<file path="src/rtl/instr_fetch_controller.sv">
// Fetch sequencer for the RV32 pipeline: owns the fetch PC, drives one word read per cycle into a
// synchronous-read instruction memory, and hands (instruction, PC) pairs to decode.
module instr_fetch_controller #(
    parameter int unsigned DataWidth  = 32,
    parameter int unsigned NumEntries = 31,
    localparam int unsigned AddrWidth = $clog2(NumEntries),
    parameter logic [31:0] ResetPc    = 32'h0000_0000
) (
    input  logic                 clk_i,
    input  logic                 reset_i,
    input  logic                 fetch_en_i,
    input  logic                 redirect_valid_i,
    input  logic [31:0]          redirect_pc_i,
    output logic                 imem_rd_valid_o,
    output logic [AddrWidth-1:0] imem_rd_addr_o,
    input  logic [DataWidth-1:0] imem_rd_data_i,
    output logic                 instr_valid_o,
    output logic [DataWidth-1:0] instr_o,
    output logic [31:0]          instr_pc_o,
    input  logic                 decode_ready_i,
    output logic                 fetch_fault_o,
    output logic [31:0]          fetch_count_o,
    output logic                 dbg_state_o
);

    typedef enum logic {
        ST_FETCH = 1'b0,
        ST_HALT  = 1'b1
    } state_e;

    localparam logic [31:0] NumEntriesW = 32'(NumEntries);

    state_e      state_q;
    state_e      state_d;
    logic [31:0] pc_q;
    logic        pc_ok;
    logic        issue;
    logic        accept;
    logic        fault_set;

    // Decode handshake: instr_valid_o/instr_o/instr_pc_o stay stable until a cycle where
    // instr_valid_o & decode_ready_i are both high; that cycle is the transfer (accept).
    assign accept = instr_valid_o & decode_ready_i;

    // A word index below NumEntries also guarantees pc[31:AddrWidth+2] is zero.
    assign pc_ok = ((pc_q >> 2) < NumEntriesW) && (pc_q[1:0] == 2'b00);

    assign imem_rd_valid_o = issue;
    assign imem_rd_addr_o  = pc_q[AddrWidth+1:2];
    assign instr_o         = imem_rd_data_i;
    assign dbg_state_o     = state_q;

    always_comb begin
        state_d   = state_q;
        fault_set = 1'b0;
        issue     = 1'b0;
        if (!reset_i && state_q == ST_FETCH) begin
            if (redirect_valid_i) begin
                if (redirect_pc_i[1:0] != 2'b00) begin
                    state_d   = ST_HALT;
                    fault_set = 1'b1;
                end
            end else if (!pc_ok) begin
                state_d   = ST_HALT;
                fault_set = 1'b1;
            end else if (fetch_en_i && (!instr_valid_o || decode_ready_i)) begin
                issue = 1'b1;
            end
        end
    end

    always_ff @(posedge clk_i) begin
        if (reset_i) begin
            state_q       <= ST_FETCH;
            pc_q          <= ResetPc;
            instr_valid_o <= 1'b0;
            instr_pc_o    <= 32'h0;
            fetch_fault_o <= 1'b0;
            fetch_count_o <= 32'h0;
        end else begin
            state_q       <= state_d;
            fetch_fault_o <= fetch_fault_o | fault_set;
            if (accept) begin
                fetch_count_o <= fetch_count_o + 32'd1;
            end
            // Redirect flushes whatever is presented; the accept above still counts.
            if (redirect_valid_i) begin
                pc_q          <= redirect_pc_i;
                instr_valid_o <= 1'b0;
            end else if (issue) begin
                pc_q          <= pc_q + 32'd4;
                instr_valid_o <= 1'b1;
                instr_pc_o    <= pc_q;
            end else if (accept) begin
                instr_valid_o <= 1'b0;
            end
        end
    end

endmodule

</file>
<file path="config.mk">
export PLATFORM = ihp-sg13g2
export DESIGN_NAME = instr_fetch_controller
export DESIGN_NICKNAME = d
export VERILOG_FILES = /design/src/rtl/instr_fetch_controller.sv
export SDC_FILE = /design/constraint.sdc
export NUM_CORES = 1
export LEC_CHECK = 0
export ABC_AREA = 1
export BUFFER_PORTS_ARGS = -buffer_cell sg13g2_buf_2
export CORE_ASPECT_RATIO = 1.25
export CORE_MARGIN = 22
export CORE_UTILIZATION = 44
export CTS_CLUSTER_DIAMETER = 150
export DETAILED_ROUTE_END_ITERATION = 6
export GPL_TIMING_DRIVEN = 0
export PLACE_DENSITY_LB_ADDON = 0.3
export SLEW_MARGIN = 20
export SYNTH_ARGS = -nofsm -noshare
export SYNTH_HDL_FRONTEND = slang
export SYNTH_SLANG_ARGS = --single-unit
</file>
<file path="constraint.sdc">
create_clock -name clk_i -period 2.4 [get_ports clk_i]
set_input_delay 0.12 -clock clk_i [delete_from_list [all_inputs] [get_ports clk_i]]
set_output_delay 0.12 -clock clk_i [all_outputs]
set_load 0.05 [all_outputs]
</file>
<file path="ihp-sg13g2_excerpts/config.mk">
# Some lines of ihp-sg13g2/config.mk
# A value set with ?= is a default, which the design's own settings replace.
export DONT_USE_CELLS += \
sg13g2_lgcp_1 \
sg13g2_sighold \
sg13g2_slgcp_1 \
sg13g2_dfrbp_2
export IO_PLACER_V ?= Metal2
export IO_PLACER_H ?= Metal3
export MIN_ROUTING_LAYER    ?= Metal2
export MAX_ROUTING_LAYER    ?= Metal5
</file>
<file path="ihp-sg13g2_excerpts/tech.lef">
# Some lines of ihp-sg13g2/lef/sg13g2_tech.lef
LAYER Metal1
  TYPE ROUTING ;
  DIRECTION HORIZONTAL ;
  PITCH 0.42 ;
  WIDTH 0.16 ;
END Metal1
LAYER Metal2
  TYPE ROUTING ;
  DIRECTION VERTICAL ;
  PITCH 0.48 ;
  WIDTH 0.20 ;
END Metal2
LAYER Metal3
  TYPE ROUTING ;
  DIRECTION HORIZONTAL ;
  PITCH 0.42 ;
  WIDTH 0.20 ;
END Metal3
LAYER Metal4
  TYPE ROUTING ;
  DIRECTION VERTICAL ;
  PITCH 0.48 ;
  WIDTH 0.20 ;
END Metal4
LAYER Metal5
  TYPE ROUTING ;
  DIRECTION HORIZONTAL ;
  PITCH 0.42 ;
  WIDTH 0.20 ;
END Metal5
# Some lines of ihp-sg13g2/lef/sg13g2_stdcell.lef
SITE CoreSite
  CLASS CORE ;
  SIZE 0.48 BY 3.78 ;
END CoreSite
</file>
<file path="ihp-sg13g2_excerpts/setRC.tcl">
# Some lines of ihp-sg13g2/setRC.tcl
# Resistance in kohm and capacitance in pF, per um of wire. Final timing uses extracted values instead.
set_layer_rc -layer Metal2 -resistance 2.53519E-03 -capacitance 1.69121E-04
set_layer_rc -layer Metal3 -resistance 1.54329E-03 -capacitance 1.82832E-04
set_layer_rc -layer Metal4 -resistance 6.31424E-04 -capacitance 1.66454E-04
set_layer_rc -layer Metal5 -resistance 6.84051E-04 -capacitance 8.57431E-05
set_wire_rc -signal -resistance 2.07259E-03 -capacitance 1.73072E-04
set_wire_rc -clock -resistance 2.48603E-03 -capacitance 1.44812E-04
</file>
<file path="ihp-sg13g2_excerpts/cells.lib">
/* An excerpt, not the whole library; the values are those that the flow read. Cells: for some kinds
   of gate, the type with the most instances after synthesis (run 1). Some cells of the worst setup
   path after synthesis (run 1) are included. Delay tables are given for some arcs of that path, cut
   to the rows and columns near its slews and loads. Everything else is left out. */
/* ihp-sg13g2/lib/sg13g2_stdcell_typ_1p20V_25C.lib */
library (sg13g2_stdcell_typ_1p20V_25C) {
  delay_model : table_lookup;
  capacitive_load_unit (1,pf);
  leakage_power_unit : "1pW";
  time_unit : "1ns";
  voltage_unit : "1V";
  nom_temperature : 25;
  nom_voltage : 1.2;
  operating_conditions (sg13g2_stdcell_typ_1p20V_25C) {
    process : 1;
    temperature : 25;
    voltage : 1.2;
  }
  lu_table_template (TIMING_DELAY_7x7ds1) {
    variable_1 : input_net_transition;
    variable_2 : total_output_net_capacitance;
  }
  cell (sg13g2_and2_2) {
    area : 10.8864;
    pin (X) {
      direction : "output";
      function : "(A*B)";
      timing () {
        related_pin : "A";
        timing_sense : positive_unate;
        timing_type : combinational;
        cell_rise (TIMING_DELAY_7x7ds1) {
          index_1 ("0.0186, 0.0966");
          index_2 ("0.001, 0.0468, 0.078");
          values ( \
            "0.0820807, 0.159907, 0.203916", \
            "0.118442, 0.19711, 0.241118" \
          );
        }
      }
    }
    pin (A) {
      direction : "input";
      capacitance : 0.00253864;
    }
    pin (B) {
      direction : "input";
      capacitance : 0.00255322;
    }
  }
  cell (sg13g2_buf_1) {
    area : 7.2576;
    cell_leakage_power : 110.317;
    pin (X) {
      direction : "output";
      function : "A";
    }
    pin (A) {
      direction : "input";
      capacitance : 0.00226339;
    }
  }
  cell (sg13g2_dfrbpq_1) {
    area : 48.9888;
    cell_leakage_power : 510.516;
    pin (Q) {
      direction : "output";
      function : "IQ";
      timing () {
        related_pin : "CLK";
        timing_sense : non_unate;
        timing_type : rising_edge;
        cell_rise (TIMING_DELAY_7x7ds1) {
          index_1 ("0.0186, 0.0966");
          index_2 ("0.039, 0.0648");
          values ( \
            "0.264872, 0.336742", \
            "0.303134, 0.374646" \
          );
        }
      }
    }
    pin (CLK) {
      direction : "input";
      capacitance : 0.00276968;
    }
    pin (D) {
      direction : "input";
      capacitance : 0.00141962;
    }
    pin (RESET_B) {
      direction : "input";
      capacitance : 0.00508666;
    }
    ff (IQ,IQN) {
      clear : "RESET_B'";
      clocked_on : "CLK";
      next_state : "D";
    }
  }
  cell (sg13g2_nand2_2) {
    area : 10.8864;
    pin (Y) {
      direction : "output";
      function : "!(A*B)";
      timing () {
        related_pin : "A";
        timing_sense : negative_unate;
        timing_type : combinational;
        cell_fall (TIMING_DELAY_7x7ds1) {
          index_1 ("0.0186, 0.0966, 0.174, 0.3294");
          index_2 ("0.001, 0.0468");
          values ( \
            "0.027759, 0.128487", \
            "0.0486642, 0.169885", \
            "0.0604594, 0.205843", \
            "0.0763355, 0.262417" \
          );
        }
      }
    }
    pin (A) {
      direction : "input";
      capacitance : 0.00559162;
    }
    pin (B) {
      direction : "input";
      capacitance : 0.00571313;
    }
  }
  cell (sg13g2_nor2_1) {
    area : 7.2576;
    cell_leakage_power : 82.9235;
    pin (Y) {
      direction : "output";
      function : "!(A+B)";
    }
    pin (A) {
      direction : "input";
      capacitance : 0.00304068;
    }
    pin (B) {
      direction : "input";
      capacitance : 0.00291906;
    }
  }
  cell (sg13g2_nor2b_2) {
    area : 12.7008;
    pin (Y) {
      direction : "output";
      function : "!(A+!B_N)";
      timing () {
        related_pin : "A";
        timing_sense : negative_unate;
        timing_type : combinational;
        cell_rise (TIMING_DELAY_7x7ds1) {
          index_1 ("0.0186, 0.0966");
          index_2 ("0.001, 0.0468");
          values ( \
            "0.0307219, 0.166918", \
            "0.0513053, 0.202243" \
          );
        }
      }
    }
    pin (A) {
      direction : "input";
      capacitance : 0.00567165;
    }
    pin (B_N) {
      direction : "input";
      capacitance : 0.00268047;
    }
  }
  cell (sg13g2_o21ai_1) {
    area : 9.072;
    pin (Y) {
      direction : "output";
      function : "!((A1+A2)*B1)";
      timing () {
        related_pin : "A2";
        timing_sense : negative_unate;
        timing_type : combinational;
        cell_fall (TIMING_DELAY_7x7ds1) {
          index_1 ("0.0186, 0.0966, 0.174, 0.3294");
          index_2 ("0.001, 0.0234");
          values ( \
            "0.0393224, 0.133673", \
            "0.0625656, 0.168741", \
            "0.0752713, 0.197652", \
            "0.0903018, 0.244209" \
          );
        }
      }
    }
    pin (A1) {
      direction : "input";
      capacitance : 0.00337155;
    }
    pin (A2) {
      direction : "input";
      capacitance : 0.0033406;
    }
    pin (B1) {
      direction : "input";
      capacitance : 0.00320963;
    }
  }
}
</file>
# Word level (Yosys, flattened, before mapping)
# Index checks and enable logic that the tools add are counted.
[classes]
n_addsub = 2
n_mul = 0
div_mod_pow = 0
order_cmp = 1
n_eq_ne = 2
n_shift = 0
muxes = 15
bitwise_logic = 4
reduce_logical = 13
[op_table]
columns = ["cell", "count"]
rows = [
  ["$mux 32", 2],
  ["$add 32x1->32 const B", 1],
  ["$add 32x3->32 const B", 1],
  ["$lt 30x5->1 const B", 1],
  ["$mux 1", 13],
  ["$reduce_bool 2->1", 3],
  ["$logic_and 1x1->1", 3],
  ["$reduce_and 3->1", 1],
  ["$logic_not 1->1", 2],
  ["$logic_not 2->1", 1],
  ["$ne 2x1->1 const B", 1],
  ["$ne 2x2->1 const B", 1],
  ["$not 1->1", 2],
  ["$reduce_and 2->1", 1],
  ["$reduce_or 2->1", 1],
  ["$and 1x1->1", 1],
  ["$logic_or 1x1->1", 1],
  ["$or 1x1->1", 1],
]
[totals]
ff_bits = 99
latchBits = 0
ramBits = 0
rom_bits = 0
inputBits = 69
out_inout_bits = 105
memories = 0

# Logic depth before layout (Yosys ltp)
# Gate-level depths: netlist (run 1).
[logic_depth]
depth_word = 9
depth_mapped = 19

# Worst setup path before layout (run 1)
# Ideal clock, no wire load.
[synth_timing]
path_type = "reg-to-reg"
from = "register instr_valid_o"
to = "register fetch_count_o[24]"
arrival_ns = 2.080
t_required_ns = 2.278
setup_slack_ns = 0.198
stages_incl_launch_ff = 20
synth_period_minus_slack_ns = 2.202
cell_sequence = "dfrbpq_1 > nand2_2 > nor2_2 > and2_2 > nand2_2 > nor4_2 > nand2_2 > nor2b_2 > nand2_2 > nor4_2 > nand2_2 > nor2b_2 > nand2_2 > nor4_2 > nand2_2 > nor2b_2 > nand2_2 > nor4_2 > o21ai_1 > nor2_1"
[synth_rtl]
columns = ["element", "line", "rtl"]
rows = [
  ["start, declared", "17", "output logic instr_valid_o,"],
  ["start signal, assigned", "76", "instr_valid_o <= 1'b0;"],
  ["start signal, assigned", "89", "instr_valid_o <= 1'b0;"],
  ["start signal, assigned", "92", "instr_valid_o <= 1'b1;"],
  ["end signal, assigned", "84", "fetch_count_o <= fetch_count_o + 32'd1;"],
  ["end, declared", "22", "output logic [31:0] fetch_count_o,"],
]

# Use of the excerpt's cells after synthesis (run 1)
[synth_cells_by_type]
columns = ["lib_cell", "count", "total_area_um2"]
rows = [
  ["dfrbpq_1", 99, 4849.9],
  ["nor2_1", 61, 442.7],
  ["buf_1", 58, 420.9],
  ["o21ai_1", 13, 117.9],
  ["nand2_2", 8, 87.1],
  ["nor2b_2", 3, 38.1],
  ["and2_2", 1, 10.9],
  ["other types (18)", 223, 2100.1],
  ["all cells", 466, 8067.7],
]

# Cell delays on the worst setup path before layout (run 1)
# Ideal clock, no wire load.
[synth_path_start]
path_type = "reg-to-reg"
launch_clock_arrival_ns = 0.0000
[synth_arcs]
columns = ["lib_cell", "pins", "edges", "input_slew_ns", "load_cap_pF", "cell_delay_ns"]
rows = [
  ["dfrbpq_1", "CLK->Q", "rise->rise", 0.0000, 0.0580, 0.3087],
  ["nand2_2", "A->Y", "rise->fall", 0.2417, 0.0253, 0.1540],
  ["nor2_2", "B->Y", "fall->rise", 0.1212, 0.0086, 0.0844],
  ["and2_2", "A->X", "rise->rise", 0.0701, 0.0116, 0.1243],
  ["nand2_2", "A->Y", "rise->fall", 0.0478, 0.0138, 0.0660],
  ["nor4_2", "D->Y", "fall->rise", 0.0801, 0.0117, 0.1464],
  ["nand2_2", "A->Y", "rise->fall", 0.1630, 0.0083, 0.0815],
  ["nor2b_2", "A->Y", "fall->rise", 0.0661, 0.0117, 0.0771],
  ["nand2_2", "A->Y", "rise->fall", 0.0732, 0.0110, 0.0676],
  ["nor4_2", "D->Y", "fall->rise", 0.0720, 0.0116, 0.1437],
  ["nand2_2", "A->Y", "rise->fall", 0.1620, 0.0083, 0.0813],
  ["nor2b_2", "A->Y", "fall->rise", 0.0661, 0.0117, 0.0771],
  ["nand2_2", "A->Y", "rise->fall", 0.0732, 0.0110, 0.0676],
  ["nor4_2", "D->Y", "fall->rise", 0.0720, 0.0116, 0.1437],
  ["nand2_2", "A->Y", "rise->fall", 0.1620, 0.0083, 0.0813],
  ["nor2b_2", "A->Y", "fall->rise", 0.0661, 0.0117, 0.0771],
  ["nand2_2", "A->Y", "rise->fall", 0.0732, 0.0082, 0.0605],
  ["nor4_2", "D->Y", "fall->rise", 0.0653, 0.0065, 0.1102],
  ["o21ai_1", "A2->Y", "rise->fall", 0.1202, 0.0028, 0.0756],
  ["nor2_1", "B->Y", "fall->rise", 0.0642, 0.0014, 0.0514],
]
[synth_path_end]
arrival_ns = 2.0795
t_required_ns = 2.2778
setup_slack_ns = 0.1982

==> results of run 1 <==
-- per-stage QoR --
step | cell area (um^2) | hold WS (ns) | setup TNS, ns
floorplan | 8780 | 0.2372 | 0
global placement | 10050 | 0.2720 | 0
detailed placement | 10200 | 0.2749 | 0
CTS | 11040 | 0.01017 | 0
global route | 11400 | 0.0005086 | -0.4269
finish | 11400 | 0.03674 | 0
-- power groups by stage --
stage                     Sequential (mW)  Clock (mW)  Combinational, mW
after global placement               2.30           0              0.206
after detailed placement             2.30           0              0.217
after CTS                            2.28        1.55              0.219
after global routing                 2.28        1.62              0.253
after floorplan                      2.30           0              0.135
final                                2.28        1.52              0.230
-- routing by layer --
metal | global-route usage (%) | wire length (um)
Metal2 | 19.89 | 10560
Metal3 | 12.44 | 8586
Metal4 | 0.1515 | 417
Metal5 | 0 | 0
-- flip-flops by register name (all words and copies together) (netlist names) --
register	cells
fetch_count_o	32
instr_pc_o	32
instr_valid_o	1
pc_q	32
fetch_fault_o	1
dbg_state_o	1
-- layout make-up --
cell class,instances,area (um^2),share of cell area [%]
sequential,99,4852,42.57
inverter,39,212.3,1.862
multi-input combinational,269,2607,22.87
tie,99,718.5,6.304
timing repair buffer,195,1767,15.50
clock inverter,13,70.76,0.6208
clock buffer,17,749.3,6.574
buffer,58,420.9,3.693
-- cell usage after synthesis (all sizes together) --
cell / n / area (um^2)
dfrbpq: 99 / 4850
nor2: 62 / 453.6
buf: 58 / 420.9
nand2: 41 / 326.6
inv: 39 / 212.3
nor3: 33 / 299.4
and3: 28 / 355.6
a22oi: 25 / 271.2
a21oi: 19 / 172.4
nor4: 13 / 185.1
o21ai: 13 / 117.9
nand4: 9 / 97.98
nand3: 7 / 63.50
xnor2: 6 / 87.09
nor2b: 5 / 56.25
and2: 3 / 29.03
nand2b: 2 / 18.14
xor2: 2 / 29.03
a221oi: 1 / 14.52
tiehi: 1 / 7.258
-- worst min-delay path: cells and delay by family --
family          cells  cell delay (ns)
simple gates        1             0.04
compound gates      1             0.08
buf+inv             1             0.06
-- cell families after synthesis --
family,share of synthesized area (%)
AOI/OAI and AO/OA,7.140
DFF,60.11
xor gates and xnor gates,1.439
and+or+nand+nor,23.37
other,0.08996
buffers and inverters,7.849
-- cell usage in the layout (no fill, tap or decap), types with 19 or more instances in the layout --
cell / count
tiehi: 99
and3_1: 28
a21oi_1: 19
a22oi_1: 25
buf_1: 102
buf_2: 140
nor3_1: 32
nor2_1: 61
dfrbpq_1: 98
nand2_1: 33
inv_1: 52
-- worst paths after layout --
path | depth (start not counted) | slack, ns | endpoint | startpoint
min reg2reg | 1 | 0.28 | instr_pc_o[17] | instr_pc_o[17]
max reg2reg | 19 | 0.05 | fetch_count_o[24] | instr_valid_o
min | 3 | 0.04 | pc_q[25] | redirect_pc_i[25]
max | 19 | 0.05 | fetch_count_o[24] | instr_valid_o
-- repair_timing --
item	CTS	global route
setup buffers	0	24
endpoints found under the setup margin	0	10
gates resized for setup	0	4
hold endpoints to repair	1	9
hold buffers	1	9
==> impl_metrics.py, run 1 <==
metrics = {
    "worst_setup_path": {
        "critPathMaxStageDelay_ns": 0.21,
        "critPathCaptureType": "register",
        "critical_path_buf_inv_count": 0,
        "slowest_stage": "nor4_2",
        "cp-start-kind": "register",
        "cpMostUsedCell": "nand2_2",
        "cpLargestDelayFamily": "simple AND/OR/NAND/NOR gates",
        "critPathKind": "reg -> reg",
        "crit_fanout": 6,
        "cp_cell_sequence": "nand2_2, nor2_2, and2_2, nand2_2, nor4_2, nand2_2, nor2b_2, nand2_2, nor4_2, nand2_2, nor2b_2, nand2_2, nor4_2, nand2_2, nor2b_2, nand2_2, nor4_2, o21ai_1, nor2_1",
        "worst-endpoint-required_ns": 2.57,
        "crit_arrival_ns": 2.51,
    },
    "pwr": {
        "clockPowerShare_pct": 37.7,
        "powerDensity_nw_per_um2": 353.8,
        "leakage_nw": 469.9,
        "switchingPower_mw": 0.6683,
        "seqPwrFrac_pct": 56.6,
        "p_sw_share_pct": 16.58,
        "p_comb_share_pct": 5.7,
        "power_mw": 4.032,
        "internal_power_mw": 3.363,
        "ir_drop_v": 0.004731,
    },
    "sta": {
        "finalHoldViolCount": 0,
        "final-setup-viol-count": 0,
        "final.setup_skew_ns": 0.02012,
        "drv_fanout": 1,
        "fmax_mhz": 426.4,
        "slew_violations": 0,
        "slew_headroom_pct": 91.56,
        "finalWorstSetupSlack_ns": 0.05497,
        "period_needed_ns": 2.345,
        "fin_crit_sh_pct": 97.71,
        "rsz0062_at_grt": "yes",
        "tightestPinTransition_ns": 0.2115,
    },
    "floorplan": {
        "die-area_um2": 32260,
        "core.rowCount": 39,
        "start_util_pct": 45.25,
        "taps": 0,
        "core_um2": 17830,
        "ioPinCount": 174,
        "die_x_um": 165.1,
        "dieHeight_um": 195.4,
    },
    "detailed_routing": {
        "num_vias": 3961,
        "routedWlPerCell_um": 24.79,
        "antenna_left": 0,
        "drt_first_pass_iters": 4,
        "routed_via_density": 5.020,
        "drt_wl_total_um": 19560,
        "drtIter0Drc": 200,
        "drc_errors": 0,
    },
    "yosys": {
        "synth_area_um2": 8069,
        "ys_seq_area_share_pct": 60.11,
        "ys_ff_latch": 99,
        "postSynthAreaPerCell_um2": 17.31,
        "syn_inst": 466,
        "ys_types": 25,
        "ys.warnings.count": 1,
    },
    "global_routing": {
        "overflow": 0,
        "grt_max_degree": 17,
        "grtUsageTotal_pct": 7.939,
        "grt_pass1_vias": 4047,
        "grt_first_pass_wirelength_um": 28310,
        "antenna_found_initial": 0,
    },
    "clock_tree": {
        "clkSinkCount": 99,
        "cts.path.max_buffers": 2,
        "worstSkewPairLatency_ns": 0.31,
        "cts_inserted_buffers": 17,
        "clkTransAtPathRegs_ns": 0.03,
        "cts_tree": "built",
        "h-tree-depth": 4,
        "cts.root.buffer_cell": "buf_8",
    },
    "placement": {
        "place_inst": 725,
        "hpwl_um": 15550,
        "dp_slack_ns": 0.09742,
        "portBuffers": 140,
        "gp_congestion": 0.6629,
    },
    "status": {
        "violations": "fanout limit",
        "status": "finished with violations",
    },
    "layout": {
        "final_util_pct": 63.92,
        "finalNetCount": 847,
        "antennaDiodeCount": 0,
        "synthToLayoutAreaGrowth_pct": 41.26,
        "nFillCells": 910,
        "finalNonFillerCells": 789,
        "drive_gt1_share_pct": 22.69,
    },
    "hold_path": {
        "hold_path_class": "in -> reg",
    },
    "job": {
        "drv_cap": 0,
    },
}
Note: power is estimated with default switching activity, not from simulation.
==> inputs of run 2 (changes only) <==
ABC_AREA = 0   (was 1)
SLEW_MARGIN = 25   (was 20)
clock period = 2.25 ns   (was 2.4 ns; I/O delays follow)
==> impl_metrics.py, run 2 <==
metrics = {
    "status": {
        "status": "finished with violations",
        "violations": "fanout limit",
    },
    "layout": {
        "nFillCells": 953,
        "antennaDiodeCount": 0,
        "mostFrequentLayoutCells": "buf_2, dfrbpq_1, tiehi",
        "reg.largest.list": "fetch_count_o x32, instr_pc_o x32, pc_q x32",
        "layout_commonest_cell": "buf_2",
        "synthToLayoutAreaGrowth_pct": 41.53,
        "drive_gt1_share_pct": 21.29,
        "finalNetCount": 833,
    },
    "sta": {
        "rsz0062_at_grt": "no",
        "fin_crit_sh_pct": 80.20,
        "final-setup-viol-count": 0,
        "finalHoldViolCount": 0,
        "fin_setup_tns_ns": 0,
        "drv_fanout": 1,
        "final.setup_skew_ns": 0.01556,
        "tightestPinTransition_ns": 0.3858,
        "slew_headroom_pct": 84.61,
        "slew_violations": 0,
        "fmax_mhz": 554.1,
        "period_needed_ns": 1.805,
    },
    "clock_tree": {
        "cts_inserted_buffers": 17,
        "clkSinkCount": 99,
        "clkTransAtPathRegs_ns": 0.03,
        "worstSkewPairLatency_ns": 0.30,
        "post_cts_resized": 0,
        "cts.root.buffer_cell": "buf_8",
        "cts_tree": "built",
        "h-tree-depth": 4,
        "cts.path.max_buffers": 2,
    },
    "worst_setup_path": {
        "cp-start-kind": "register",
        "cpLargestDelayFamily": "simple AND/OR/NAND/NOR gates",
        "cpMostUsedCell": "buf_1",
        "critPathMaxStageDelay_ns": 0.31,
        "critical_path_buf_inv_count": 4,
        "crit_arrival_ns": 1.69,
        "slowest_stage": "nand4_1",
        "worst-endpoint-required_ns": 2.14,
        "crit_fanout": 8,
        "cp_cell_sequence": "nor4_1, nand4_1, or4_1, buf_1, buf_1, inv_1, buf_2",
        "critPathKind": "reg -> out",
        "critPathCaptureType": "output port",
    },
    "pwr": {
        "internal_power_mw": 3.609,
        "power_mw": 4.308,
        "leakage_nw": 496.7,
        "clockPowerShare_pct": 37.2,
        "powerDensity_nw_per_um2": 373.4,
        "switchingPower_mw": 0.6980,
        "p_comb_share_pct": 6.3,
        "p_sw_share_pct": 16.20,
        "seqPwrFrac_pct": 56.6,
        "ir_drop_v": 0.01193,
    },
    "detailed_routing": {
        "routedWlPerCell_um": 24.23,
        "drc_errors": 0,
        "antenna_left": 0,
        "num_vias": 3751,
        "drt_wl_total_um": 18780,
        "routed_via_density": 4.840,
        "drt_first_pass_iters": 4,
        "drtIter0Drc": 144,
    },
    "placement": {
        "hpwl_um": 15140,
        "gp_congestion": 0.6330,
        "portBuffers": 140,
    },
    "yosys": {
        "ys.warnings.count": 1,
        "synth_most_common_cell": "dfrbpq_1",
        "ys_seq_area_share_pct": 59.49,
        "synthFlopType": "dfrbpq_1",
        "synth_area_um2": 8152,
        "yosysTopAreaCellShare_pct": 59.49,
        "yosys-top-cells-area": "dfrbpq_1, buf_1, nand2_1",
        "ys_types": 28,
        "ys_ff_latch": 99,
        "yosys.area.top_type": "dfrbpq_1",
        "synthTopCellsByCount": "dfrbpq_1, buf_1, nand2_1",
        "postSynthAreaPerCell_um2": 17.76,
        "syn_inst": 459,
    },
    "floorplan": {
        "die-area_um2": 32520,
        "dieHeight_um": 196.2,
        "ioPinCount": 174,
        "start_util_pct": 44.40,
        "core.rowCount": 40,
        "die_x_um": 165.7,
        "core_um2": 18360,
        "taps": 0,
    },
    "global_routing": {
        "grtUsageTotal_pct": 7.889,
        "grt_pass1_vias": 4030,
        "grt_max_degree": 17,
        "grt_first_pass_wirelength_um": 28610,
        "overflow": 0,
        "antenna_found_initial": 0,
    },
    "hold_path": {
        "hold_path_class": "in -> reg",
    },
    "job": {
        "drv_cap": 0,
    },
}
==> run 2: cell types whose count changed after synthesis, moves of 17 or more <==
cell / previous run / this run
inv_1: 39 / 8
xor2_1: 2 / 23
a22oi_1: 25 / 0
nand2b_1: 2 / 31
nor3_1: 33 / 4
nand2_1: 33 / 50
and2_1: 2 / 34
nor2_1: 61 / 41
and3_1: 28 / 3
a21oi_1: 19 / 37
==> run 2: power by group through the flow <==
stage	Clock (mW)	Combinational [mW]	Sequential, mW
2_1_floorplan	0	0.154	2.46
3_3_place_gp	0	0.228	2.46
3_5_place_dp	0	0.239	2.46
4_1_cts	1.64	0.267	2.44
5_1_grt	1.71	0.293	2.44
6_report	1.60	0.269	2.44
==> run 2: metrics by stage <==
| step | hold slack (ns) | std cells | util (%) | instance area [um^2] | setup slack, ns |
|---|---|---|---|---|---|
| 2_1_floorplan | 0.2224 | 557 | - | 8863 | 0.7374 |
| 6_report | 0.02752 | 775 | 62.84 | 11540 | 0.4454 |
| 4_1_cts | 0.01645 | 775 | 62.84 | 11540 | 0.4040 |
| 3_5_place_dp | 0.2646 | 719 | 56.06 | 10290 | 0.4364 |
| 3_3_place_gp | 0.2634 | 697 | 55.19 | 10130 | 0.6806 |
| 5_1_grt | 0.01386 | 775 | 62.84 | 11540 | 0.2414 |
==> run 2: worst register-to-register path: stages (launching register included) <==
cell,delay [ns]
dfrbpq_1,0.22
nand4_1,0.30
nor4_2,0.40
buf_2,0.19
buf_1,0.19
nand4_1,0.15
xor2_1,0.13
nor2_1,0.07
==> run 2: kinds of logic (layout without fill, tap and decap cells) <==
logic type / after synthesis / after routing / synth area share (%)
DFF: 99 / 99 / 59.49
other: 1 / 99 / 0.08903
xor gates and xnor gates: 30 / 30 / 5.342
AOI/OAI and AO/OA: 46 / 46 / 5.386
and+or+nand+nor: 218 / 218 / 23.86
buffers and inverters: 65 / 283 / 5.831
==> run 2: per-layer routing <==
layer   global-route usage, %  routed length (um)  share of wire, %  vias up
Metal5                      0                   0                 0        -
Metal4                      0                 427               2.3        0
Metal3                  11.56                7591                40       56
Metal2                  21.18               10760                57     1602
Metal1                      -                   -                 -     2093
==> run 2: cell type report <==
| cell class | count | area, um^2 | share of cell area [%] |
|---|---|---|---|
| Inverter | 8 | 43.55 | 0.3774 |
| Clock buffer | 17 | 749.3 | 6.495 |
| Timing Repair Buffer | 188 | 1854 | 16.07 |
| Buffer | 57 | 431.8 | 3.743 |
| Sequential cell | 99 | 4850 | 42.03 |
| Tie cell | 99 | 718.5 | 6.227 |
| Multi-Input combinational cell | 294 | 2820 | 24.44 |
| Clock inverter | 13 | 70.76 | 0.6133 |
==> run 2: worst paths after layout <==
| check | start | endpoint | slack (ns) | cells after the start |
|---|---|---|---|---|
| worst min-delay path | redirect_pc_i[0] | pc_q[0] | 0.03 | 3 |
| worst max-delay path | pc_q[14] | imem_rd_valid_o | 0.45 | 7 |
| worst max register to register | fetch_count_o[0] | fetch_count_o[21] | 0.47 | 7 |
| worst min register to register | instr_pc_o[23] | instr_pc_o[23] | 0.27 | 1 |
==> run 2: what timing repair did <==
| action | in CTS | in global routing |
|---|---|---|
| endpoints found under the hold margin | 26 | 0 |
| setup endpoints to repair | 0 | 0 |
| setup buffers | 0 | 0 |
| hold buffers | 26 | 0 |
